[src/rtl/fixed_align_shifter_if.sv]
// fixed_align_shifter_if: operand/result handshake bundle for the alignment stage
interface fixed_align_shifter_if #(
  parameter int FIXEDSIZE      = 32,
  parameter int RADIXPOINTSIZE = 6,
  parameter int MANTISSABITS   = 23
);
  logic                      InValid;
  logic                      OutReady;
  logic [MANTISSABITS:0]     InMantissa;
  logic                      InSign;
  logic [RADIXPOINTSIZE-1:0] InShiftAmount;
  logic                      InShiftDirection;
  logic                      OutValid;
  logic                      InAck;
  logic [FIXEDSIZE-1:0]      OutFixed;
  logic                      OutOverflow;
  modport slave (
    input  InValid, InMantissa, InSign, InShiftAmount, InShiftDirection, InAck,
    output OutReady, OutValid, OutFixed, OutOverflow
  );
  modport master (
    output InValid, InMantissa, InSign, InShiftAmount, InShiftDirection, InAck,
    input  OutReady, OutValid, OutFixed, OutOverflow
  );
endinterface

[src/rtl/fixed_align_shifter.sv]
// fixed_align_shifter: one log-shift stage per cycle, then negate/saturate into a signed fixed word
module fixed_align_shifter #(
  parameter int FIXEDSIZE      = 32,
  parameter int RADIXPOINTSIZE = 6,
  parameter int MANTISSABITS   = 23
) (
  input logic                   Clk,
  input logic                   RstN,
  fixed_align_shifter_if.slave  io
);
  localparam int MW = MANTISSABITS + 1;
  localparam int EW = FIXEDSIZE > MW ? FIXEDSIZE : MW;
  localparam int IW = $clog2(RADIXPOINTSIZE + 1);
  localparam logic [FIXEDSIZE-1:0] MIN_NEG = {1'b1, {(FIXEDSIZE-1){1'b0}}};
  localparam logic [FIXEDSIZE-1:0] MAX_POS = {1'b0, {(FIXEDSIZE-1){1'b1}}};
  typedef enum logic [1:0] {IDLE, SHIFT, FIXUP, DONE} state_t;
  state_t                    state_q, state_d;
  logic [FIXEDSIZE-1:0]      work_q, work_d;
  logic [RADIXPOINTSIZE-1:0] amt_q, amt_d;
  logic                      dir_q, dir_d, sign_q, sign_d, ovf_q, ovf_d;
  logic [IW-1:0]             idx_q, idx_d;
  logic [EW-1:0]             mant_ext;
  logic [2*FIXEDSIZE-1:0]    wide;
  logic                      big, fix_ovf;
  int unsigned               sh;
  always_comb begin
    mant_ext = EW'(io.InMantissa);
    sh       = 32'd1 << idx_q;
    big      = sh >= 32'(FIXEDSIZE);
    wide     = {{FIXEDSIZE{1'b0}}, work_q} << sh;
    // the exact most-negative magnitude is the one MSB-set value that still fits
    fix_ovf  = ovf_q | (work_q[FIXEDSIZE-1] & ~(sign_q & (work_q == MIN_NEG)));
    state_d  = state_q;
    work_d   = work_q;
    amt_d    = amt_q;
    dir_d    = dir_q;
    sign_d   = sign_q;
    ovf_d    = ovf_q;
    idx_d    = idx_q;
    unique case (state_q)
      IDLE: if (io.InValid) begin
        work_d  = mant_ext[FIXEDSIZE-1:0];
        ovf_d   = (mant_ext >> FIXEDSIZE) != '0;
        amt_d   = io.InShiftAmount;
        dir_d   = io.InShiftDirection;
        sign_d  = io.InSign;
        idx_d   = '0;
        state_d = SHIFT;
      end
      SHIFT: begin
        if (amt_q[idx_q]) begin
          work_d = big ? '0 : dir_q ? work_q >> sh : wide[FIXEDSIZE-1:0];
          ovf_d  = ovf_q | (~dir_q & (big ? work_q != '0 : |wide[2*FIXEDSIZE-1:FIXEDSIZE]));
        end
        idx_d   = idx_q + 1'b1;
        state_d = idx_q == IW'(RADIXPOINTSIZE - 1) ? FIXUP : SHIFT;
      end
      FIXUP: begin
        ovf_d   = fix_ovf;
        work_d  = fix_ovf ? (sign_q ? MIN_NEG : MAX_POS) : sign_q ? -work_q : work_q;
        state_d = DONE;
      end
      DONE: state_d = io.InAck ? IDLE : DONE;
      default: state_d = IDLE;
    endcase
  end
  always_ff @(posedge Clk or negedge RstN) begin
    if (!RstN) begin
      state_q <= IDLE;
      work_q  <= '0;
      amt_q   <= '0;
      dir_q   <= 1'b0;
      sign_q  <= 1'b0;
      ovf_q   <= 1'b0;
      idx_q   <= '0;
    end else begin
      state_q <= state_d;
      work_q  <= work_d;
      amt_q   <= amt_d;
      dir_q   <= dir_d;
      sign_q  <= sign_d;
      ovf_q   <= ovf_d;
      idx_q   <= idx_d;
    end
  end
  assign io.OutReady    = state_q == IDLE;
  assign io.OutValid    = state_q == DONE;
  assign io.OutFixed    = state_q == DONE ? work_q : '0;
  assign io.OutOverflow = state_q == DONE & ovf_q;
endmodule

[src/flat_wrapper.sv]
// flat-port wrapper written by rule: the top's interface ports become plain ports
module fixed_align_shifter_flat 
#(
  parameter int FIXEDSIZE      = 32,
  parameter int RADIXPOINTSIZE = 6,
  parameter int MANTISSABITS   = 23
)
  (Clk, RstN, io_InValid, io_InMantissa, io_InSign, io_InShiftAmount, io_InShiftDirection, io_InAck, io_OutReady, io_OutValid, io_OutFixed, io_OutOverflow);
  fixed_align_shifter_if #(.FIXEDSIZE(FIXEDSIZE), .RADIXPOINTSIZE(RADIXPOINTSIZE), .MANTISSABITS(MANTISSABITS)) io_i ();
  input logic Clk;
  input logic RstN;
  input wire logic [$bits(io_i.InValid)-1:0] io_InValid;
  input wire logic [$bits(io_i.InMantissa)-1:0] io_InMantissa;
  input wire logic [$bits(io_i.InSign)-1:0] io_InSign;
  input wire logic [$bits(io_i.InShiftAmount)-1:0] io_InShiftAmount;
  input wire logic [$bits(io_i.InShiftDirection)-1:0] io_InShiftDirection;
  input wire logic [$bits(io_i.InAck)-1:0] io_InAck;
  output wire logic [$bits(io_i.OutReady)-1:0] io_OutReady;
  output wire logic [$bits(io_i.OutValid)-1:0] io_OutValid;
  output wire logic [$bits(io_i.OutFixed)-1:0] io_OutFixed;
  output wire logic [$bits(io_i.OutOverflow)-1:0] io_OutOverflow;
  assign io_i.InValid = io_InValid;
  assign io_i.InMantissa = io_InMantissa;
  assign io_i.InSign = io_InSign;
  assign io_i.InShiftAmount = io_InShiftAmount;
  assign io_i.InShiftDirection = io_InShiftDirection;
  assign io_i.InAck = io_InAck;
  assign io_OutReady = io_i.OutReady;
  assign io_OutValid = io_i.OutValid;
  assign io_OutFixed = io_i.OutFixed;
  assign io_OutOverflow = io_i.OutOverflow;
  fixed_align_shifter #(.FIXEDSIZE(FIXEDSIZE), .RADIXPOINTSIZE(RADIXPOINTSIZE), .MANTISSABITS(MANTISSABITS)) u_core (.Clk(Clk), .RstN(RstN), .io(io_i));
endmodule
[config.mk]
export PLATFORM = ihp-sg13g2
export DESIGN_NAME = fixed_align_shifter_flat
export DESIGN_NICKNAME = d
export VERILOG_FILES = /design/src/rtl/fixed_align_shifter_if.sv /design/src/rtl/fixed_align_shifter.sv /design/src/flat_wrapper.sv
export SDC_FILE = /design/constraint.sdc
export NUM_CORES = 1
export LEC_CHECK = 0
export BUFFER_PORTS_ARGS = -buffer_cell sg13g2_buf_4
export CAP_MARGIN = 20
export CORE_UTILIZATION = 41
export DETAILED_ROUTE_END_ITERATION = 10
export GPL_TIMING_DRIVEN = 0
export PLACE_DENSITY = 0.56
export SETUP_SLACK_MARGIN = 0.15
export SYNTH_ARGS = -nofsm -noshare
export SYNTH_HDL_FRONTEND = slang
export SYNTH_SLANG_ARGS = --single-unit
[constraint.sdc]
create_clock -name Clk -period 2.7 [get_ports Clk]
set_input_delay 0.27 -clock Clk [delete_from_list [all_inputs] [get_ports Clk]]
set_output_delay 0.27 -clock Clk [all_outputs]
set_load 0.05 [all_outputs]
[After elaboration in Yosys (flattened, before gate mapping)]
Index checks and enable logic that the tools add are counted.
Cells by class
  multiplexer cells: 21
  reduce and logical (&&, ||, !) cells: 9
  multipliers: 0
  bitwise operators: 8
  div/mod/pow operators: 0
  eq/ne operators: 8
  shifts and indexed selects: 3
  $lt $le $gt $ge: 2
  $add $sub $neg: 2
Operator list (number)
  $mux 32: 8
  $pmux 32 s3: 1
  $shl 32x32->64: 1
  $eq 32x32->1 const B: 1
  $ge 32x6->1 const B: 1
  $neg 32->32: 1
  $reduce_bool 32->1: 1
  $reduce_or 32->1: 1
  $shl 1x3->32 const A: 1
  $shr 32x32->32: 1
  $pmux 2 s4: 1
  $mux 2: 3
  $pmux 3 s2: 1
  $and 1x1->1: 4
  $eq 2x2->1 const B: 2
  $lt 3x4->1 const B: 1
  $mux 1: 4
  $reduce_and 2->1: 2
  $reduce_and 4->1: 1
  $add 3x1->3 const B: 1
  $bmux 1 s3: 1
  $eq 3x3->1 const B: 1
  $mux 3: 1
  $ne 3x1->1 const B: 1
  10 further kinds: 12
Word-level totals
  bits in read-only memories: 0
  output and inout bits: 35
  bits in registers: 46
  memory bits (writable): 0
  latch bits: 0
  input port bits: 36
  memories: 0

[Logic depth before layout (Yosys ltp)]
Gate-level depths: netlist of the first run.
  word-level depth: 8
  mapped depth: 12
  gate-level depth less buffers: 7

[Worst setup path after synthesis of the first run]
Ideal clock, no wire load.
  path kind: flip-flop to flip-flop
  start: register u_core.work_q[15]
  end: register u_core.work_q[15]
  clock period less this slack: 1.455 ns
  stages on the path, launching flop included: 13
  data arrival time: 1.328 ns
  buffers on the path: 5
  setup time: 0.128 ns
  slack: 1.245 ns
  cells stage by stage: dfrbpq_1 > buf_16 > nor4_2 > and3_1 > buf_8 > and4_1 > buf_8 > a21o_2 > buf_8 > buf_16 > a21oi_1 > nand2b_1 > o21ai_1
On the way
  cells in the longest elaborated chain, start to end: 7
  elaborated cells on any way between the ends: 16
  classes of those cells: 1 x add/sub; 2 x eq/ne; 2 x shift; 6 x mux; 4 x bitwise; 1 x reduce/logical
RTL lines
  from (decl): RTL line fixed_align_shifter.sv:18  | logic [FIXEDSIZE-1:0] work_q, work_d;
  from (signal assigned): RTL line fixed_align_shifter.sv:78  | work_q <= work_d;
  branches (longest 7 deep; another with $neg 32->32)
Parallel ways; which one is timed is not known. The select of a mux whose other input is x is not followed.
A chain may end at the register's enable or synchronous reset.

[Worst setup path in the final report of the first run]
  start: register u_core.idx_q[2]
  end: register u_core.ovf_q
On the way
  cells in the longest elaborated chain, start to end: 8
  elaborated cells on any way between the ends: 13
  classes of those cells: 1 x order compare; 1 x eq/ne; 2 x shift; 5 x mux; 2 x bitwise; 2 x reduce/logical
RTL lines
  from (decl): RTL line fixed_align_shifter.sv:21  | logic [IW-1:0] idx_q, idx_d;
  from (signal assigned): RTL line fixed_align_shifter.sv:83  | idx_q <= idx_d;
  $shl 1x3->32: RTL line fixed_align_shifter.sv:28  | sh = 32'd1 << idx_q;
  $shl 32x32->64: RTL line fixed_align_shifter.sv:30  | wide = {{FIXEDSIZE{1'b0}}, work_q} << sh;
  $reduce_or 32->1: RTL line fixed_align_shifter.sv:53  | ovf_d = ovf_q | (~dir_q & (big ? work_q != '0 : |wide[2*FIXEDSIZE-1:FIXEDSIZE]));
  $mux 1: RTL line fixed_align_shifter.sv:53
  $and 1x1->1: RTL line fixed_align_shifter.sv:53
  $or 1x1->1: RTL line fixed_align_shifter.sv:53
  $mux 1: RTL line fixed_align_shifter.sv:51  | if (amt_q[idx_q]) begin
  $pmux 1 s3: RTL line fixed_align_shifter.sv:40  | unique case (state_q)
  to (signal assigned): RTL line fixed_align_shifter.sv:82  | ovf_q <= ovf_d;
  to (decl): RTL line fixed_align_shifter.sv:20  | logic dir_q, dir_d, sign_q, sign_d, ovf_q, ovf_d;
Several ways; a longest one is shown, not always the timed one. The select of a mux whose other input is x is not followed.

==> metrics.cfg, run 1 <==
[outcome]
outcome = finished, final reports clean

[pwr]
power.leakage_nw = 957
max-vdd-ir-drop_mv = 12.7
power_density_nw_per_um2 = 623

[finish]
n_antenna_cell = 0
drive_gt1_frac = 0.168
fin_nets = 1219
syn_to_final_growth_pct = 17.6
layout.cells.non_filler = 1183

[routing]
drcViolationCount = 0
wl_metal3_mm = 24.1
wl_metal2_mm = 18.5
drt_iter0_drc = 1194
wl_per_cell_um = 44.9
metal4_length_mm = 8.82
drtPass1Iterations = 5
vias_per_cell = 7.94
wirelength_mm = 53.1
drtAntennaViolNets = 0
num_vias = 9392

[clocking]
hold_buffers = 0
cts_root_buf = buf_8
cts_buffers = 9
worstSkewPairLatency_ps = 200
cts_tree = done
cts_num_sinks = 46
clkTransAtPathRegs_ps = 50
cts.htree.levels = 3
cts_buffer_depth = 2

[place]
dp_cells = 1172
dp_hpwl_mm = 42.5
port-buffer-count = 70
gp_congestion = 0.650

[timing]
setup_viol = 0
finalCriticalPeriod_ps = 2580
timing.fmax_mhz = 388
finalHoldViolCount = 0
fin_tns_setup_ps = 0
relSlewSlack = 0.806
slew_viol_final = 0
fin_crit_sh = 0.955
rsz0062_at_grt = true
tightest_slew_ps = 487
skew_ps = 15.6
drv_fanout = 0

[critical_path]
critical_path_required_ps = 2760
reg2regPathDepth = 12
crit_path_max_fanout = 8
worst_setup_path_end_kind = flop
crit_arrival_ps = 2640
start_kind = flop
criticalPathCategory = reg -> reg

[floorplan]
core_um2 = 28100
start_util = 0.418
io_pins = 71
die_area_um2 = 41800
die_h_um = 204
dieWidth_um = 204
fp-row-count = 44
well_tap_count = 0

[global_route]
antenna_found_initial = 0
grtUsagemetal4 = 0.0544
grt_max_degree = 9
overflow = 0
track_usage = 0.168
grt_pass1_wl_mm = 74.6
grt_use_metal3 = 0.277
grt_use_metal2 = 0.342
grt.busiest_layer = Metal2
grt_pass1_vias = 9160

[min_path]
hold_class = in -> reg
whs_path_depth = 2

[synth]
synthTopCellsByArea = dfrbpq_1 (19%), o21ai_1 (11%), a21oi_1 (7.9%)
netlist_instances = 989
yosysWarnings = 1
syn_area_um2 = 11800
ys_ff_latch = 46
yosys.area.top_type = dfrbpq_1
ys_seq_area_frac = 0.192
synth_flop_cell = dfrbpq_1
syn_nets = 1025
ys_types = 35
syn_area_per_cell_um2 = 11.9
synth_top_area_frac = 0.192

[job]
cap_violations = 0

[per-stage QoR]
step / instance area, µm² / total power, W / worst slack, ps / hold slack, ps / util
6_report: 13800 / 0.00861 / 122 / 269 / 0.492
5_1_grt: 13800 / 0.00892 / 74.2 / 241 / 0.492
4_1_cts: 13800 / 0.00827 / 155 / 255 / 0.492
3_5_place_dp: 13600 / 0.00778 / 95.7 / 311 / 0.484
3_3_place_gp: 12800 / 0.00742 / 819 / 311 / 0.455
2_1_floorplan: 11800 / 0.00540 / 1240 / 299 / -
[cell usage after synthesis, types with 10 or more instances]
cell type / instances
nor3_2: 13
a221oi_1: 40
nor2b_1: 26
inv_1: 40
a21oi_1: 103
nor4_1: 10
buf_1: 43
buf_4: 17
a22oi_1: 35
nand2b_1: 40
nand3_1: 47
buf_2: 55
mux4_1: 11
a21o_1: 14
o21ai_1: 143
mux2_1: 11
dfrbpq_1: 46
nor2_1: 66
nand2_1: 67
nand4_1: 16
nor3_1: 57
and2_1: 36
[cell families (layout without fill, tap and decap cells)]
kind of cell,count (synthesis),after routing,synth area share
buffers and inverters,168,362,0.142
AOI/OAI and AO/OA,339,339,0.292
DFF,46,46,0.192
and+or+nand+nor,414,414,0.322
muxes,22,22,0.0526
[flip-flops by register name, summed over array words and instances (netlist names)]
| name | cells |
|---|---|
| u_core.ovf_q | 1 |
| u_core.dir_q | 1 |
| u_core.amt_q | 6 |
| u_core.sign_q | 1 |
| u_core.state_q | 2 |
| u_core.idx_q | 3 |
| u_core.work_q | 32 |
[final timing paths]
check,from,end,slack [ps]
setup / recovery,u_core.idx_q[2]$_DFFE_PN0P_,u_core.ovf_q$_DFFE_PN0P_,120
hold / removal,io_InShiftAmount[5],u_core.amt_q[5]$_DFFE_PN0P_,270
setup reg to reg,u_core.idx_q[2]$_DFFE_PN0P_,u_core.ovf_q$_DFFE_PN0P_,120
hold reg to reg,u_core.amt_q[1]$_DFFE_PN0P_,u_core.amt_q[1]$_DFFE_PN0P_,320
max in group asynchronous,RstN,u_core.work_q[13]$_DFFE_PN0P_,1530
min in group asynchronous,RstN,u_core.work_q[24]$_DFFE_PN0P_,450
[what timing repair did]
item | in CTS | in global routing
setup endpoints to repair | 8 | 14
pin swaps | 0 | 0
setup buffers | 0 | 0
gates resized for setup | 1 | 2
[final cells by class]
| class | count | area [µm²] |
|---|---|---|
| Clock buffer | 9 | 212 |
| Multi-Input combinational cell | 775 | 7830 |
| Inverter | 40 | 218 |
| Timing Repair Buffer | 183 | 1840 |
| Fill cell | 1808 | 14300 |
| Buffer | 128 | 1450 |
| Sequential cell | 46 | 2250 |
| Clock inverter | 2 | 10.9 |
[cells in the final DEF (no fill, tap or decap), types with 26 or more instances in the layout]
cell type,n
buf_1,153
o21ai_1,143
a21oi_1,103
buf_4,87
nand2_1,67
nor2_1,66
buf_2,58
nor3_1,57
nand3_1,47
dfrbpq_1,46
inv_1,42
nand2b_1,40
a221oi_1,40
and2_1,36
a22oi_1,35
nor2b_1,26
[worst max-delay path, cell delays in order, from the launching register on]
cell and delay (ps):
dfrbpq_1 170, buf_2 100, buf_4 100, buf_1 160
buf_2 140, buf_1 250, buf_4 190, buf_1 230
a221oi_1 150, nor2_1 260, nand4_1 290, a221oi_1 300
o21ai_1 100
[power breakdown]
part / internal [W] / total (W) / switching [W]
sequential: 0.00139 / 0.00149 / 0.0000966
clock: 0.000248 / 0.000466 / 0.000218
combinational: 0.00225 / 0.00665 / 0.00440
[per-layer routing]
| layer | part of all wire | vias up |
|---|---|---|
| Metal1 | - | 3977 |
| Metal2 | 0.35 | 4299 |
| Metal3 | 0.45 | 948 |
| Metal4 | 0.17 | 168 |
| Metal5 | 0.031 | - |
Note: power is estimated with default switching activity, not from simulation.
==> run 2, diff against run 1 <==
--- a/config.mk
+++ b/config.mk
@@ -7,10 +7,12 @@
 export LEC_CHECK = 0
 export BUFFER_PORTS_ARGS = -buffer_cell sg13g2_buf_4
 export CAP_MARGIN = 20
-export CORE_UTILIZATION = 41
+export CORE_UTILIZATION = 68
+export CTS_BUF_LIST = sg13g2_buf_8
 export DETAILED_ROUTE_END_ITERATION = 10
 export GPL_TIMING_DRIVEN = 0
-export PLACE_DENSITY = 0.56
+export MAX_ROUTING_LAYER = Metal4
+export PLACE_DENSITY = 0.88
 export SETUP_SLACK_MARGIN = 0.15
 export SYNTH_ARGS = -nofsm -noshare
 export SYNTH_HDL_FRONTEND = slang
==> run 2 against run 1 <==
Worst hold slack got worse by 1.4 ps. Critical endpoint unchanged. Flip-flop and latch count stayed put. Cell area about the same. Routed wire length is 4.4% lower. Die area down 34%. Global-route usage up 16 points. The flow now finishes with violations (DRC). Worst setup slack worse by 69 ps. Critical path type unchanged. Non-clock buffer count is the same. Register-to-register slack worse by 70 ps. Combinational power rose by 2%.
==> metrics.cfg, run 2 (synthesis gave the netlist of run 1 again) <==
[place]
gp_congestion = 0.944
dp_cells = 1172
port-buffer-count = 70
dp_hpwl_mm = 38.4

[global_route]
grt_pass1_vias = 9066
overflow = 0
grt_max_degree = 9
grt_pass1_wl_mm = 71.4
track_usage = 0.327
antenna_found_initial = 0

[critical_path]
crit_path_max_fanout = 8
worst_setup_path_end_kind = flop
criticalPathCategory = reg -> reg
crit_arrival_ps = 2710
start_kind = flop
critical_path_required_ps = 2760

[routing]
drtAntennaViolNets = 0
wl_metal3_mm = 22.7
drt_iter0_drc = 2897
metal4_length_mm = 12.4
wl_per_cell_um = 42.9
wirelength_mm = 50.7
vias_per_cell = 8.63
wl_metal2_mm = 15.6
drcViolationCount = 273
drtPass1Iterations = 11
num_vias = 10200

[clocking]
cts_buffer_depth = 2
cts_setup_buffers = 0
cts_buffers = 9
hold_buffers = 0
clkTransAtPathRegs_ps = 30
cts_resized = 0
cts_num_sinks = 46
worstSkewPairLatency_ps = 200
cts.htree.levels = 3
cts_root_buf = buf_8
cts_tree = done

[timing]
fin_tns_setup_ps = 0
timing.fmax_mhz = 378
fin_crit_sh = 0.980
slew_viol_final = 0
setup_viol = 0
drv_fanout = 0
finalHoldViolCount = 0
relSlewSlack = 0.793
rsz0062_at_grt = true
tightest_slew_ps = 519
skew_ps = 10.1
finalCriticalPeriod_ps = 2650

[finish]
n_antenna_cell = 0
nFillCells = 774
layout.cells.non_filler = 1183
largest_reg_flops = 32
final_common_cell = buf_1
syn_to_final_growth_pct = 17.6
drive_gt1_frac = 0.171
fin_nets = 1219
layout_common_cells = buf_1 (151), o21ai_1 (143), a21oi_1 (103)
reg_top3 = u_core.work_q (32), u_core.amt_q (6), u_core.idx_q (3)
regMostFlops = u_core.work_q

[floorplan]
die_h_um = 166
start_util = 0.698
core_um2 = 16800
well_tap_count = 0
fp-row-count = 34
die_area_um2 = 27700
io_pins = 71
dieWidth_um = 166

[min_path]
hold_class = in -> reg

[job]
cap_violations = 0

[pwr]
max-vdd-ir-drop_mv = 11.9
power.leakage_nw = 283
power_density_nw_per_um2 = 631

[outcome]
outcome = finished, violations left
violations = DRC

-- run 2: cell types whose count changed in the layout (fill, tap and decap cells not counted) --
| cell | previous run | this run |
|---|---|---|
| buf_1 | 153 | 151 |
| nor2_2 | 6 | 7 |
| buf_2 | 58 | 60 |
| nor2_1 | 66 | 65 |
-- run 2: cell type report --
type	instances	area, µm²	share of cell area
multi-input combinational	775	7840	0.567
buffer	128	1450	0.105
timing repair buffer	183	1850	0.133
clock inverter	2	10.9	0.000787
sequential	46	2250	0.163
clock buffer	9	212	0.0154
inverter	40	218	0.0157
-- run 2: worst paths after layout --
kind,slack [ps],startpoint,cells past startpoint,to
min,270,io_InShiftAmount[3],2,u_core.amt_q[3]$_DFFE_PN0P_
max,50,u_core.idx_q[2]$_DFFE_PN0P_,12,u_core.ovf_q$_DFFE_PN0P_
min reg2reg,330,u_core.amt_q[3]$_DFFE_PN0P_,1,u_core.amt_q[3]$_DFFE_PN0P_
min in group asynchronous,750,RstN,3,u_core.work_q[16]$_DFFE_PN0P_
max in group asynchronous,1540,RstN,4,u_core.state_q[1]$_DFFE_PN0P_
max reg2reg,50,u_core.idx_q[2]$_DFFE_PN0P_,12,u_core.ovf_q$_DFFE_PN0P_
-- run 2: per-layer routing --
metal / vias up / part of all wire / GRT usage
Metal1: 3956 / - / -
Metal2: 4337 / 0.31 / 0.504
Metal3: 1915 / 0.45 / 0.377
Metal4: 0 / 0.24 / 0.0835
Metal5: - / 0 / -
-- run 2: through the flow --
| step | hold WS [ps] | setup WS, ps | util | cell area, µm² | power, W |
|---|---|---|---|---|---|
| 2_1_floorplan | 299 | 1240 | - | 11800 | 0.00540 |
| 3_3_place_gp | 310 | 935 | 0.758 | 12800 | 0.00710 |
| 3_5_place_dp | 313 | 195 | 0.807 | 13600 | 0.00758 |
| 4_1_cts | 274 | 178 | 0.820 | 13800 | 0.00807 |
| 5_1_grt | 263 | 147 | 0.821 | 13800 | 0.00878 |
| 6_report | 268 | 53.3 | 0.821 | 13800 | 0.00872 |
-- run 2: power breakdown --
part | total (W) | internal, W | switching, W
Clock | 0.000474 | 0.000248 | 0.000226
Sequential | 0.00149 | 0.00139 | 0.000105
Combinational | 0.00675 | 0.00226 | 0.00450
Total | 0.00872 | 0.00389 | 0.00483
-- run 2: critical path, stage by stage, from the launching register on --
cell and delay, ps:
dfrbpq_1 170, buf_2 120, buf_4 140, buf_1 220, buf_2 180, buf_1 240, buf_2 210, buf_1 310
a21oi_1 90, o21ai_1 170, nand4_1 200, a221oi_1 320, o21ai_1 120
==> run 3, diff against run 2 <==
--- a/config.mk
+++ b/config.mk
@@ -7,6 +7,7 @@
 export LEC_CHECK = 0
 export BUFFER_PORTS_ARGS = -buffer_cell sg13g2_buf_4
 export CAP_MARGIN = 20
+export CORE_ASPECT_RATIO = 2
 export CORE_UTILIZATION = 68
 export CTS_BUF_LIST = sg13g2_buf_8
 export DETAILED_ROUTE_END_ITERATION = 10
==> run 3 against run 2 <==
The run still ends with DRC unresolved. Final cell count did not move. Worst setup slack better by 71 ps. Worst hold slack worse by 4.5 ps. Register-to-register slack improved by 70 ps. Via count barely moved. Non-clock buffer count unchanged. Sequential power barely moved. Clock power down 3%. Routed wire length up 4.5%. Power rose by 0.52%. Die area up 2.0%. Fmax increased by 2.7%. Highest routed layer unchanged.
==> metrics.cfg, run 3 (synthesis gave the netlist of run 1 again) <==
[global_route]
antenna_found_initial = 0
grt_pass1_wl_mm = 74.2
grt.busiest_layer = Metal2
grt_use_metal3 = 0.337
grt_max_degree = 9
grtUsagemetal4 = 0.165
grt_pass1_vias = 9154
grt_use_metal2 = 0.550
track_usage = 0.349
overflow = 0

[timing]
fin_tns_setup_ps = 0
hold_ws_ps = 263
finalHoldViolCount = 0
finalCriticalPeriod_ps = 2580
tightest_slew_ps = 573
setup_viol = 0
drv_fanout = 0
timing.fmax_mhz = 388
relSlewSlack = 0.772
slew_viol_final = 0
rsz0062_at_grt = false
skew_ps = 9.76
fin_crit_sh = 0.954

[routing]
drcViolationCount = 487
num_vias = 10200
wl_per_cell_um = 44.8
wirelength_mm = 53.0
drt_iter0_drc = 2588
drtAntennaViolNets = 0
vias_per_cell = 8.62
drtPass1Iterations = 11

[finish]
layout_common_cells = buf_1 (154), o21ai_1 (143), a21oi_1 (103)
fin_nets = 1219
reg_top3 = u_core.work_q (32), u_core.amt_q (6), u_core.idx_q (3)
register_area_um2 = 2250
largest_reg_flops = 32
layout.cells.non_filler = 1183
drive_gt1_frac = 0.167
regMostFlops = u_core.work_q
nFillCells = 762
syn_to_final_growth_pct = 17.5
n_antenna_cell = 0
finalInstanceArea_um2 = 13800
multi_input_area_um2 = 7830
final_common_cell = buf_1

[clocking]
cts.htree.levels = 3
hold_buffers = 0
worstSkewPairLatency_ps = 200
cts_tree = done
cts_root_buf = buf_8
clkTransAtPathRegs_ps = 30
cts_num_sinks = 46
cts_buffer_depth = 2
cts_buffers = 9
cts_setup_buffers = 0

[critical_path]
path_cells = buf_2, buf_4, buf_1, buf_2, buf_1, buf_2, buf_1, buf_2, buf_1, o21ai_1, nand3_1, nand3_1, o21ai_1, o21ai_1
critical_path_required_ps = 2770
start_kind = flop
rrSetupSlack_ps = 120
slowest_stage = buf_1
path_buf_inv = 9
worst_setup_path_end_kind = flop
cpLargestDelayFamily = buffers and inverters
crit_path_max_fanout = 8
slowest_delay_ps = 290
criticalPathCategory = reg -> reg
crit_arrival_ps = 2640

[min_path]
hold_class = in -> reg

[place]
dp_hpwl_mm = 41.5
gp_congestion = 0.964
placed_cell_area_um2 = 13600
dp_cells = 1172
port-buffer-count = 70

[floorplan]
io_pins = 71
die_h_um = 221
dieWidth_um = 128
die_area_um2 = 28300
well_tap_count = 0
start_util = 0.699
core_um2 = 16800
fp-row-count = 48

[pwr]
power.leakage_nw = 282
max-vdd-ir-drop_mv = 12.5
power_density_nw_per_um2 = 634

[job]
cap_violations = 0

[outcome]
violations = DRC
outcome = finished, violations left

[run 3: path summary, 6_finish.rpt]
kind | startpoint | end | depth (start not counted)
min in group asynchronous | RstN | u_core.work_q[8]$_DFFE_PN0P_ | 2
worst max-delay path | u_core.idx_q[2]$_DFFE_PN0P_ | u_core.work_q[22]$_DFFE_PN0P_ | 14
worst min register to register | u_core.amt_q[1]$_DFFE_PN0P_ | u_core.amt_q[1]$_DFFE_PN0P_ | 1
max in group asynchronous | RstN | u_core.work_q[19]$_DFFE_PN0P_ | 4
worst max register to register | u_core.idx_q[2]$_DFFE_PN0P_ | u_core.work_q[22]$_DFFE_PN0P_ | 14
worst min-delay path | io_InSign | u_core.sign_q$_DFFE_PN0P_ | 2
[run 3: per-layer routing]
metal | routed length [µm] | up-vias | part of all wire
Metal1 | - | 3969 | -
Metal2 | 18300 | 4435 | 0.34
Metal3 | 20000 | 1794 | 0.38
Metal4 | 14700 | 0 | 0.28
Metal5 | 0 | - | 0
[run 3: through the flow]
step	setup WS, ps	util	power (W)
after CTS	281	0.822	0.00813
after floorplan	1240	-	0.00540
after global placement	916	0.760	0.00716
after detailed placement	183	0.809	0.00766
after global routing	175	0.822	0.00884
final	124	0.822	0.00877
[run 3: layout make-up]
| type | instances | share of cell area |
|---|---|---|
| Inverter | 40 | 0.0158 |
| Sequential cell | 46 | 0.163 |
| Buffer | 128 | 0.105 |
| Timing Repair Buffer | 183 | 0.133 |
| Clock inverter | 2 | 0.000788 |
| Multi-Input combinational cell | 775 | 0.567 |
| Clock buffer | 9 | 0.0154 |
[run 3: what timing repair did]
action,4_1_cts,5_1_grt
setup endpoints to repair,1,4
endpoints found under the hold margin,0,0
resized for setup,1,1
[run 3: where the power goes]
group / switching [W] / internal (W)
registers: 0.000106 / 0.00139
logic: 0.00456 / 0.00225
clock network: 0.000214 / 0.000248
